[config.mk]
export PLATFORM = ihp-sg13g2
export DESIGN_NAME = uart_rx_os
export DESIGN_NICKNAME = d
export VERILOG_FILES = /design/src/rtl/uart_rx_os.sv
export SDC_FILE = /design/constraint.sdc
export NUM_CORES = 1
export LEC_CHECK = 0
export CAP_MARGIN = 10
export CORE_AREA = 22 22 103 106
export DETAILED_ROUTE_END_ITERATION = 8
export DIE_AREA = 0 0 125 128
export DONT_BUFFER_PORTS = 1
export GPL_TIMING_DRIVEN = 0
export HOLD_SLACK_MARGIN = 0.12
export PLACE_DENSITY = 0.74
export SETUP_SLACK_MARGIN = 0.2
export SKIP_LAST_GASP = 1
export SLEW_MARGIN = 20
export SYNTH_ARGS = -nofsm -noshare
export SYNTH_HDL_FRONTEND = slang
export SYNTH_SLANG_ARGS = --single-unit
export TNS_END_PERCENT = 50
[constraint.sdc]
create_clock -name clk -period 3.16 [get_ports clk]
set_input_delay 0.632 -clock clk [delete_from_list [all_inputs] [get_ports clk]]
set_output_delay 0.632 -clock clk [all_outputs]
set_load 0.05 [all_outputs]
[src/rtl/uart_rx_os.sv]
// uart_rx_os: 16x-oversampling UART receiver (8N1) with a one-byte holding register.
// Define UART_PARITY_EN to receive an even-parity bit between data and stop.
module uart_rx_os #(
  parameter int CLK_FREQ   = 50_000_000,
  parameter int BAUD       = 115200,
  parameter int OVERSAMPLE = 16
) (
  input  logic       clk,
  input  logic       rst,
  input  logic       rxd,
  output logic [7:0] rx_data,
  output logic       rx_valid,
  input  logic       rx_ready,
  output logic       frame_err,
  output logic       overrun_err,
  output logic       busy
);

  // state  | meaning
  // IDLE   | line idle, waiting for a synchronised falling edge
  // START  | qualifying the start bit (glitch reject at mid-bit)
  // DATA   | sampling 8 data bits, LSB first
  // PARITY | sampling the even-parity bit (UART_PARITY_EN only)
  // STOP   | sampling the stop bit, load byte or flag framing error
  // BREAK  | stop bit was low, waiting for the line to return high
  localparam logic [2:0] S_IDLE   = 3'd0;
  localparam logic [2:0] S_START  = 3'd1;
  localparam logic [2:0] S_DATA   = 3'd2;
`ifdef UART_PARITY_EN
  localparam logic [2:0] S_PARITY = 3'd3;
`endif
  localparam logic [2:0] S_STOP   = 3'd4;
  localparam logic [2:0] S_BREAK  = 3'd5;

  localparam int DIV   = CLK_FREQ / (BAUD * 16);
  localparam int DIV_W = (DIV > 1) ? $clog2(DIV) : 1;
  localparam logic [DIV_W-1:0] DIV_LAST = DIV_W'(DIV - 1);

  generate
    if (DIV < 1 || OVERSAMPLE != 16) begin : g_bad_param
      $error("uart_rx_os: CLK_FREQ/(BAUD*16) must be >= 1 and OVERSAMPLE must be 16");
    end
  endgenerate

  logic             sync1, sync2, prev;
  logic [1:0]       settle;
  logic             armed;
  logic [2:0]       state;
  logic [DIV_W-1:0] div_cnt;
  logic [3:0]       samp_cnt;
  logic [2:0]       bit_cnt;
  logic [7:0]       shift;
  logic             s7, s8;
  logic             tick, mid, last, fall, maj;
  logic             load_now, ferr_now;

`ifdef UART_PARITY_EN
  logic par_err;
`else
  logic par_err;
  assign par_err = 1'b0;
`endif

  assign tick     = (state != S_IDLE) && (div_cnt == DIV_LAST);
  assign mid      = tick && (samp_cnt == 4'd9);
  assign last     = tick && (samp_cnt == 4'd15);
  // armed blocks a false start edge while the reset-filled synchroniser drains
  assign fall     = armed && prev && !sync2;
  assign maj      = (s7 & s8) | (s7 & sync2) | (s8 & sync2);
  assign load_now = (state == S_STOP) && mid && maj && !par_err;
  assign ferr_now = (state == S_STOP) && mid && (!maj || par_err);
  assign busy     = (state != S_IDLE);

  always_ff @(posedge clk) begin
    if (rst) begin
      sync1    <= 1'b1;
      sync2    <= 1'b1;
      prev     <= 1'b1;
      settle   <= 2'd0;
      armed    <= 1'b0;
      state    <= S_IDLE;
      div_cnt  <= '0;
      samp_cnt <= 4'd0;
      bit_cnt  <= 3'd0;
      shift    <= 8'h00;
      s7       <= 1'b1;
      s8       <= 1'b1;
`ifdef UART_PARITY_EN
      par_err  <= 1'b0;
`endif
    end else begin
      sync1 <= rxd;
      sync2 <= sync1;
      prev  <= sync2;
      if (settle != 2'd3) settle <= settle + 2'd1;
      if (settle == 2'd3 && sync2) armed <= 1'b1;

      if (tick && samp_cnt == 4'd7) s7 <= sync2;
      if (tick && samp_cnt == 4'd8) s8 <= sync2;

      if (state == S_IDLE || tick) div_cnt <= '0;
      else                         div_cnt <= div_cnt + 1'b1;

      if (state == S_IDLE) samp_cnt <= 4'd0;
      else if (tick)       samp_cnt <= samp_cnt + 4'd1;

      case (state)
        S_IDLE: begin
          if (fall) begin
            state   <= S_START;
            bit_cnt <= 3'd0;
`ifdef UART_PARITY_EN
            par_err <= 1'b0;
`endif
          end
        end
        S_START: begin
          if (mid && maj) state <= S_IDLE;
          else if (last)  state <= S_DATA;
        end
        S_DATA: begin
          if (mid) shift <= {maj, shift[7:1]};
          if (last) begin
            bit_cnt <= bit_cnt + 3'd1;
`ifdef UART_PARITY_EN
            if (bit_cnt == 3'd7) state <= S_PARITY;
`else
            if (bit_cnt == 3'd7) state <= S_STOP;
`endif
          end
        end
`ifdef UART_PARITY_EN
        S_PARITY: begin
          if (mid)  par_err <= (^shift) ^ maj;
          if (last) state <= S_STOP;
        end
`endif
        S_STOP: begin
          // return at mid-stop so a back-to-back start edge is not missed
          if (mid) state <= maj ? S_IDLE : S_BREAK;
        end
        S_BREAK: begin
          if (sync2) state <= S_IDLE;
        end
        default: state <= S_IDLE;
      endcase
    end
  end

  always_ff @(posedge clk) begin
    if (rst) begin
      rx_data     <= 8'h00;
      rx_valid    <= 1'b0;
      frame_err   <= 1'b0;
      overrun_err <= 1'b0;
    end else begin
      frame_err   <= ferr_now;
      overrun_err <= load_now && rx_valid && !rx_ready;
      if (load_now) begin
        rx_data  <= shift;
        rx_valid <= 1'b1;
      end else if (rx_valid && rx_ready) begin
        rx_valid <= 1'b0;
      end
    end
  end

endmodule

==> metrics, run 1 <==
Routed Antenna Nets 0; CP Data Required Time 3.26 ns; Vias 1,455; combinational power share 13.2%; Placed Cells 250; largest net degree at the start of global routing 9; Routed WL 5266 microns; clock slew at reported path FFs 0.04 ns; mux cell area share after synthesis 5.043%; die area 0.01600 sq mm; CTS tree built; largest family of logic cells by synthesized area simple AND/OR/NAND/NOR gates; crit path kind flop to flop; Tmin final 1.772 ns; Max Cap Viol 0; post-DP HPWL 3934 microns; PostCTS Resize Cnt 0; Starting Density 53.65%; initial antenna violation count 0; Max Fclk 0.5645 GHz; crit path max fanout 8; Syn Inst Count 205; P per Cell Area 276.7 mW/mm^2; Placer Congestion 0.5016; most frequent CP cell buf_1; vias in the first global route 1,437; Max IR drop VDD 3.082 mV; total gr overflow 0; WHS 0.2857 ns; status completed; Worst Tran Pin Value 0.3475 ns; slowest library cell on the worst path buf_1; Final setup viols 0; CTS Hold Bufs 0; Die W 125 microns; ratio of cells with drive above 1 in the final layout 4.906%; switching power 0.0002344 W; die height 128 microns; Synth cell types 28; HP Class flop to flop; # H-tree levels 3; DRC violation count after routing 0; worst stage delay on the critical path 0.29 ns; switching power share of the total 20.72%; vias per inst 5.491; Fin Setup TNS 0 ns; complex-gate fraction of the synthesized area 7.462%; Core Box Area 0.006706 sq mm; Yosys warning count 1; Pint 0.0008967 W; post-CTS setup buffers 0; fin. max-slew vios 0; Tot GR Track Use 5.010%; Iter 0 DRT Violations 90; Port-buffer cells 0; post-synthesis xor/xnor area fraction 2.421%; fin crit share 56.06%; CP Buf/Inv Count 3; mapped cell area 0.003598 sq mm; simple-gate share of the synthesized area 24.46%; clock group share of total power 20.3%; # rows 22; DRT Pass-1 Iters 4; post-layout util 60.96%; number of diodes 0; Critical Path AT 1.87 ns; fin nets 265; CP startpoint kind flop; num ports 16; Pwr Total 0.001131 W; Mapped Avg Cell Area 17.55 sq um; flops & latches, synth 42; DR WL/cell 19.87 microns; CP cell instances or3_1, buf_1, nand3_1, or2_1, buf_2, buf_1, mux2_1, nor2b_1; total CTS buffers 9; Slew HR 86.14%; max-fanout violation count 0; n_taps 0; Layout Cells excl Fill 265; final hold violations 0; worst-case clock skew 0.001825 ns; unrepaired setup endpoints after global routing no; CTS Sinks 42; Clock Path Buffers 2; clock latency on the worst-skew pair 0.23 ns; sequential share of power 66.5%; sequential fraction of the synthesis area 57.19%; Worst Setup End Kind flop; leakage power 177.5 nW; CP delay by family, top simple AND/OR/NAND/NOR gates; Root Driver buf_4; first-pass GRT wire length 8654 microns; area grow syn2layout 13.62%
-- kinds of logic (layout without fill, tap and decap cells) --
logic type | Yosys count | after routing
AND/OR/NAND/NOR | 101 | 101
flip-flops | 42 | 42
AO/OA/AOI/OAI | 27 | 27
buffers and inverters | 18 | 37
multiplexers | 10 | 10
XOR/XNOR | 6 | 6
other | 1 | 42
-- cell usage in the layout (no fill, tap or decap), drive strengths merged --
cell    synthesis  routed
a22oi           1       1
a21oi          20      20
a221oi          4       4
or2             8       8
xor2            4       4
nor2           17      17
dfrbpq         42      42
nand3          10      10
and4            1       1
nor4            1       1
nor2b           9       9
mux2           10      10
or3             1       1
buf             8      21
nor3            9       9
nand3b          1       1
or4             1       1
and3            2       2
o21ai           2       2
inv            10      16
nand2          29      29
nand4           4       4
tiehi           1      42
xnor2           2       2
nand2b          8       8
-- flip-flops by register name, indices dropped and copies added, names as in the netlist, 2 cells and up --
| register | cells |
|---|---|
| bit_cnt | 3 |
| div_cnt | 5 |
| rx_data | 8 |
| samp_cnt | 4 |
| settle | 2 |
| shift | 8 |
| state | 3 |
-- worst reg2reg max path: stages, from the launching register on --
cell	delay, ns
dfrbpq_1	0.24
or3_1	0.11
buf_1	0.29
nand3_1	0.27
or2_1	0.16
buf_2	0.09
buf_1	0.19
mux2_1	0.18
nor2b_1	0.11
-- synth_stat cells --
cell type  number  area [sq um]
mux2_1         10         181.4
a21oi_1        20         181.4
or2_1           8         72.58
xor2_1          4         58.06
nor4_1          1         10.89
nor2_1         17         123.4
nand2_1        29         210.5
buf_1           6         43.55
or3_1           1         12.70
o21ai_1         2         18.14
nand2b_2        1         14.52
nand3b_1        1         12.70
inv_1          10         54.43
tiehi           1         7.258
nand4_1         4         43.55
a221oi_1        4         58.06
nand3_1        10         90.72
or4_1           1         14.52
nor2b_1         9         81.65
dfrbpq_1       42          2058
nor3_2          1         16.33
nor3_1          8         72.58
buf_2           2         18.14
a22oi_1         1         10.85
and3_1          2         25.40
and4_1          1         14.52
nand2b_1        7         63.50
xnor2_1         2         29.03
-- routing by layer --
metal	global-route usage [%]	vias to the layer above	wire [microns]
Metal3	7.211	22	2191
Metal2	13.78	630	2971
Metal1	-	803	-
Metal5	0	-	0
Metal4	0	0	103
-- per-stage QoR --
step,setup WS (ns),area [sq um]
finish,1.388,4088
global route,1.220,4088
CTS,1.363,4088
detailed placement,1.382,3925
global placement,1.505,3896
floorplan,1.762,3896
-- power by group through the flow --
stage	Clock, W	Sequential [W]	Combinational, W
final	0.000229	0.000752	0.000150
after global routing	0.000258	0.000752	0.000170
after CTS	0.000234	0.000752	0.000149
after detailed placement	0	0.000761	0.000149
after global placement	0	0.000760	0.000146
after floorplan	0	0.000757	0.000120
-- cell type report --
type / instances / area (sq um)
tie: 42 / 304.8
multi-input combinational: 144 / 1417
timing repair buffer: 4 / 29.03
inverter: 10 / 54.43
buffer: 8 / 61.69
clock inverter: 6 / 32.66
fill: 354 / 2618
sequential: 42 / 2058
clock buffer: 9 / 130.6
-- path summary, 6_finish.rpt --
| check | start | end | slack [ns] | cells after the start |
|---|---|---|---|---|
| worst min register to register | sync1 | sync2 | 0.29 | 1 |
| worst max-delay path | state[1] | rx_data[6] | 1.39 | 8 |
| worst max register to register | state[1] | rx_data[6] | 1.39 | 8 |
| worst min-delay path | sync1 | sync2 | 0.29 | 1 |
Note: power is estimated with default switching activity, not from simulation.
==> run 2, diff against run 1 <==
--- a/config.mk
+++ b/config.mk
@@ -5,14 +5,15 @@
 export SDC_FILE = /design/constraint.sdc
 export NUM_CORES = 1
 export LEC_CHECK = 0
+export ABC_AREA = 1
 export CAP_MARGIN = 10
-export CORE_AREA = 22 22 103 106
+export CORE_AREA = 22 22 104 107
 export DETAILED_ROUTE_END_ITERATION = 8
-export DIE_AREA = 0 0 125 128
+export DIE_AREA = 0 0 126 129
 export DONT_BUFFER_PORTS = 1
 export GPL_TIMING_DRIVEN = 0
 export HOLD_SLACK_MARGIN = 0.12
-export PLACE_DENSITY = 0.74
+export PLACE_DENSITY = 0.76
 export SETUP_SLACK_MARGIN = 0.2
 export SKIP_LAST_GASP = 1
 export SLEW_MARGIN = 20
==> constraint.sdc (replaced) <==
create_clock -name clk -period 1.48 [get_ports clk]
set_input_delay 0.296 -clock clk [delete_from_list [all_inputs] [get_ports clk]]
set_output_delay 0.296 -clock clk [all_outputs]
set_load 0.05 [all_outputs]
==> run 2 against run 1 <==
  * Non-clock buffer count up 14
  * Synthesized cell count is 9.3% higher
  * Final cell count grew 13%
==> metrics, run 2 <==
max-fanout violation count 0 (unchanged); num ports 16 (unchanged); placed instance area 0.003921 sq mm (about the same); ratio of cells with drive above 1 in the final layout 15.33% (+10 points); Clock Path Buffers 2 (unchanged); Worst Setup SP state[1]; Tot GR Track Use 4.867% (-0.14 points); HP Start rxd; Synth cell types 23 (-18%); status completed; Worst Setup End Kind flop; Max Cap Viol 0 (unchanged); Slew HR 89.96% (+3.8 points); DRT Pass-1 Iters 4 (unchanged); fin nets 300 (+13%); post-DP HPWL 3721 microns (-5.4%); commonest cells in the netlist dfrbpq_1 (42), inv_1 (37), a21oi_1 (30); total gr overflow 0 (unchanged); post-synth top area share 57.48% (+0.29 points); CP startpoint kind flop; # rows 22 (unchanged); sequential share of power 61.8% (-4.7 points); Mapped Avg Cell Area 15.98 sq um (-8.9%); initial antenna violation count 0 (unchanged); CTS Sinks 42 (unchanged); # H-tree levels 3 (unchanged); vias per inst 5.080 (-7.5%); sequential fraction of the synthesis area 57.48% (+0.29 points); fin crit share 83.51% (+27 points); Routed WL 5192 microns (-1.4%); final instance area 0.004344 sq mm (+6.3%); commonest non-fill, non-tap cell in the layout tiehi; n_taps 0 (unchanged); worst slack, placed -0.07473 ns (-1.456 ns); Worst R2R Start state[1]; Metal4 WL 35 microns (-66%); number of diodes 0 (unchanged); worst setup margin 0.2440 ns (-1.144 ns); worst-case clock skew 0.005499 ns (+0.003674 ns); die height 129 microns (+0.78%); largest net degree at the start of global routing 9 (unchanged); top post-synthesis cells by area dfrbpq_1 (57%), a21oi_1 (7.6%), inv_1 (5.6%); Final setup viols 0 (unchanged); Routed Antenna Nets 0 (unchanged); Yosys top cell by area dfrbpq_1; Worst Tran Pin Value 0.2516 ns (-0.09592 ns); unrepaired setup endpoints after global routing yes; Pwr Total 0.002635 W (+130%); first-pass GRT wire length 8625 microns (-0.34%); clock latency on the worst-skew pair 0.23 ns (about the same); Critical Path AT 1.34 ns (-0.53 ns); Core Box Area 0.006786 sq mm (+1.2%); post-layout util 64.01% (+3.1 points); count leader, synth dfrbpq_1; routed wl Metal3 2187 microns (-0.18%); mapped cell area 0.003580 sq mm (-0.50%); Placer Congestion 0.4678 (-6.7%); P per Cell Area 606.6 mW/mm^2 (+120%); Vias 1,524 (+4.7%); DR WL/cell 17.31 microns (-13%); Starting Density 52.75% (-0.90 points); Max IR drop VDD 4.831 mV (+57%); flops & latches, synth 42 (unchanged); crit path max fanout 6 (-2); Pint 0.002008 W (+120%); combinational power share 19.6% (+6.4 points); HP Class input port to flop; Yosys warning count 1 (unchanged); switching power 0.0006270 W (+170%); Most used DFF post-synth dfrbpq_1; switching power share of the total 23.79% (+3.1 points); final hold violations 0 (unchanged); CP Data Required Time 1.59 ns (-1.67 ns); Largest regs rx_data x8, shift x8, div_cnt x5; leakage power 172.2 nW (-3.0%); die area 0.01625 sq mm (+1.6%); vias in the first global route 1,558 (+8.4%); Fill cells 347 (-2.0%); CTS tree built; Tmin final 1.236 ns (-0.5356 ns); Syn Inst Count 224 (+9.3%); WHS 0.1615 ns (-0.1242 ns); CTS Hold Bufs 0 (unchanged); Iter 0 DRT Violations 52 (-42%); total CTS buffers 9 (unchanged); Port-buffer cells 0 (unchanged); area grow syn2layout 21.34%; Metal2 WL 2966 microns (-0.17%); Root Driver buf_4; clock group share of total power 18.6% (-1.7 points); Max Fclk 0.8090 GHz (+43%); crit path kind flop to flop; most frequent cells in the layout tiehi (42), inv_1 (41), dfrbpq_1 (36); Die W 126 microns (+0.80%); fin. max-slew vios 0 (unchanged); DRC violation count after routing 0 (unchanged); clock slew at reported path FFs 0.04 ns (about the same)
==> run 2: logic make-up after synthesis <==
kind of cell           after synthesis  share of synthesized area (%)
AOI/OAI and AO/OA                   51                          13.08
buffers and inverters               45                          8.312
DFF                                 42                          57.48
other                                1                         0.2027
and+or+nand+nor                     85                          20.93
==> run 2: per-stage QoR <==
step | std cells | setup TNS (ns)
6_report | 300 | 0
5_1_grt | 300 | 0
4_1_cts | 296 | 0
3_5_place_dp | 271 | -0.4761
3_3_place_gp | 265 | 0
2_1_floorplan | 265 | 0
==> run 2: what timing repair did <==
action                                  in CTS  in global routing
endpoints found under the setup margin      16                 19
setup buffers                               10                  4
cloned                                       0                  0
resized for setup                            9                 20
pin swaps                                    6                  6
==> run 2: final timing paths <==
kind                                 end  depth (start not counted)  slack [ns]
worst max-delay path            state[2]                         11        0.24
worst min-delay path               sync1                          1        0.16
worst max register to register  state[2]                         11        0.24
worst min register to register     sync2                          1        0.27
==> run 2: cell type report <==
type / instances / area [sq um] / area share, %
plain buffers: 6 / 74.39 / 1.713
clock buffers: 9 / 130.6 / 3.008
clock inverters: 6 / 32.66 / 0.7519
inverters: 39 / 226.8 / 5.221
multi-input cells: 136 / 1266 / 29.16
flip-flops and latches: 42 / 2068 / 47.62
tie cells: 42 / 304.8 / 7.018
repair buffers: 20 / 239.5 / 5.514
==> run 2: power groups by stage <==
stage | sequential, W | clock [W] | combinational (W)
after CTS | 0.00163 | 0.000504 | 0.000466
after global routing | 0.00163 | 0.000549 | 0.000566
final | 0.00163 | 0.000490 | 0.000517
after global placement | 0.00165 | 0 | 0.000437
after floorplan | 0.00164 | 0 | 0.000373
after detailed placement | 0.00165 | 0 | 0.000441
==> run 2: routing by layer <==
layer | part of all wire (%) | GRT usage, % | vias to the layer above
Metal1 | - | - | 863
Metal2 | 57 | 12.92 | 648
Metal4 | 0.67 | 0 | 2
Metal3 | 42 | 7.341 | 11
Metal5 | 0.058 | 0 | -
==> run 2: critical path, stage by stage (launching register included) <==
cell	delay, ns
dfrbpq_2	0.20
inv_2	0.04
nand2_2	0.15
nand2_2	0.10
nor3_2	0.11
buf_1	0.10
buf_2	0.07
nor2b_2	0.03
nor2_2	0.09
nand2_2	0.09
nand2_2	0.04
nor2b_1	0.09
==> run 3, diff against run 2 <==
==> constraint.sdc (replaced) <==
create_clock -name clk -period 1 [get_ports clk]
set_input_delay 0.2 -clock clk [delete_from_list [all_inputs] [get_ports clk]]
set_output_delay 0.2 -clock clk [all_outputs]
set_load 0.05 [all_outputs]
==> run 3 against run 2 <==
  * The run now ends with negative setup slack unresolved
  * Clock power rose by 50%
  * Critical path depth fell by 1
  * Sequential cell count did not move
  * Highest routed layer is now Metal4
==> metrics, run 3 (same netlist as run 2, synthesis figures left out) <==
max-fanout violation count 0 (unchanged); total gr overflow 0 (unchanged); CP Data Required Time 1.11 ns (-0.48 ns); worst stage delay on the critical path 0.19 ns (about the same); Starting Density 52.75% (unchanged); combinational power share 19.8% (+0.2 points); clock group share of total power 18.8% (+0.2 points); initial antenna violation count 0 (unchanged); Die W 126 microns (unchanged); Slew HR 90.10% (+0.14 points); ratio of cells with drive above 1 in the final layout 19.55% (+4.2 points); final hold violations 0 (unchanged); worst slack, placed -0.6463 ns (-0.5716 ns); switching power share of the total 23.81% (about the same); Max IR drop VDD 10.39 mV (+110%); status complete, but fails checks; largest net degree at the start of global routing 9 (unchanged); post-DP HPWL 3903 microns (+4.9%); P per Cell Area 860.2 mW/mm^2 (+42%); crit path kind flop to flop; # H-tree levels 3 (unchanged); commonest non-fill, non-tap cell in the layout tiehi; Worst Setup End Kind flop; leakage power 167.6 nW (-2.7%); Placer Congestion 0.4825 (+3.1%); Max Cap Viol 0 (unchanged); worst setup margin -0.2250 ns (-0.4690 ns); die height 129 microns (unchanged); number of diodes 0 (unchanged); Routed Antenna Nets 0 (unchanged); slowest library cell on the worst path dfrbpq_2; die area 0.01625 sq mm (unchanged); Pint 0.002988 W (+49%); Tot GR Track Use 5.243% (+0.38 points); clock latency on the worst-skew pair 0.23 ns (about the same); n_taps 0 (unchanged); total CTS buffers 9 (unchanged); switching power 0.0009337 W (+49%); Vias 1,674 (+9.8%); Routed WL 5836 microns (+12%); # rows 22 (unchanged); CP cell instances nor2_2, nand2_2, nand2_2, nor3_2, nand3_1, buf_4, buf_16, buf_4, o21ai_1, a21oi_2; num ports 16 (unchanged); first-pass GRT wire length 9374 microns (+8.7%); fin crit share 122.5% (+39 points); sequential share of power 61.5% (-0.3 points); worst-case clock skew 0.004349 ns (-0.001150 ns); Critical Path AT 1.34 ns (about the same); vias per inst 5.365 (+5.6%); crit path max fanout 7 (+1); Largest regs rx_data x8, shift x8, div_cnt x5; most frequent cells in the layout tiehi (42), inv_1 (40), dfrbpq_1 (35); DRT Pass-1 Iters 4 (unchanged); DR WL/cell 18.71 microns (+8.1%); unrepaired setup endpoints after global routing yes; clock slew at reported path FFs 0.05 ns (about the same); Core Box Area 0.006786 sq mm (unchanged); Fin Setup TNS -4.849 ns (-4.849 ns); HP Class input port to flop; CP startpoint kind flop; Final setup viols 29 (+29); Worst Tran Pin Value 0.2481 ns (-0.003491 ns); vias in the first global route 1,629 (+4.6%); CTS tree built; failing checks negative setup slack; post-layout util 67.19% (+3.2 points); Max Fclk 0.8163 GHz (+0.90%); fin nets 311 (+3.7%); DRC violation count after routing 0 (unchanged); CTS Sinks 42 (unchanged); Port-buffer cells 0 (unchanged); fin. max-slew vios 0 (unchanged); Tmin final 1.225 ns (-0.01104 ns); Root Driver buf_4; Clock Path Buffers 2 (unchanged); Iter 0 DRT Violations 115 (+120%); area grow syn2layout 27.37%
## run 3: routing by layer
layer	track usage [%]	routed length, microns
Metal5	0	0
Metal4	0.06010	279
Metal3	8.088	2483
Metal2	13.61	3074
## run 3: timing repair
item,CTS,global route
setup buffers,15,9
setup endpoints to repair,37,40
pin swaps,11,8
hold buffers,1,0
endpoints found under the hold margin,1,0
resized for setup,14,10
## run 3: path summary, 6_finish.rpt
kind               from  cells past startpoint  slack [ns]           to
max            state[0]                     10       -0.22   rx_data[5]
min            rx_ready                      2        0.15  overrun_err
min reg2reg  div_cnt[0]                      1        0.28   div_cnt[0]
max reg2reg    state[0]                     10       -0.22   rx_data[5]
## run 3: cell type report
class	instances	area, sq um
Fill cell	314	2226
Sequential cell	42	2070
Multi-Input combinational cell	136	1312
Timing Repair Buffer	31	368.3
Tie cell	42	304.8
Inverter	39	228.6
Clock buffer	10	137.9
Buffer	6	105.2
Clock inverter	6	32.66
## run 3: critical path, delay by kind of cell, from the launching register on
family / cells / cell delay [ns]
buffers and inverters: 3 / 0.26
AND/OR/NAND/NOR: 5 / 0.52
AO/OA/AOI/OAI: 2 / 0.14
flip-flops: 1 / 0.19
## run 3: through the flow
stage	power (W)	instance area [sq um]	std cells	hold slack (ns)
finish	0.003922	4560	312	0.1461
global route	0.004097	4560	312	0.1281
CTS	0.003881	4456	303	0.1335
detailed placement	0.003113	4030	271	0.2598
global placement	0.003102	3986	265	0.2544
floorplan	0.002993	3986	265	0.2526
## run 3: power by group through the flow
stage / clock [W] / sequential [W] / combinational [W]
final: 0.000737 / 0.00241 / 0.000775
after global routing: 0.000820 / 0.00241 / 0.000864
after CTS: 0.000763 / 0.00241 / 0.000708
after detailed placement: 0 / 0.00245 / 0.000660
after global placement: 0 / 0.00245 / 0.000651
after floorplan: 0 / 0.00244 / 0.000556
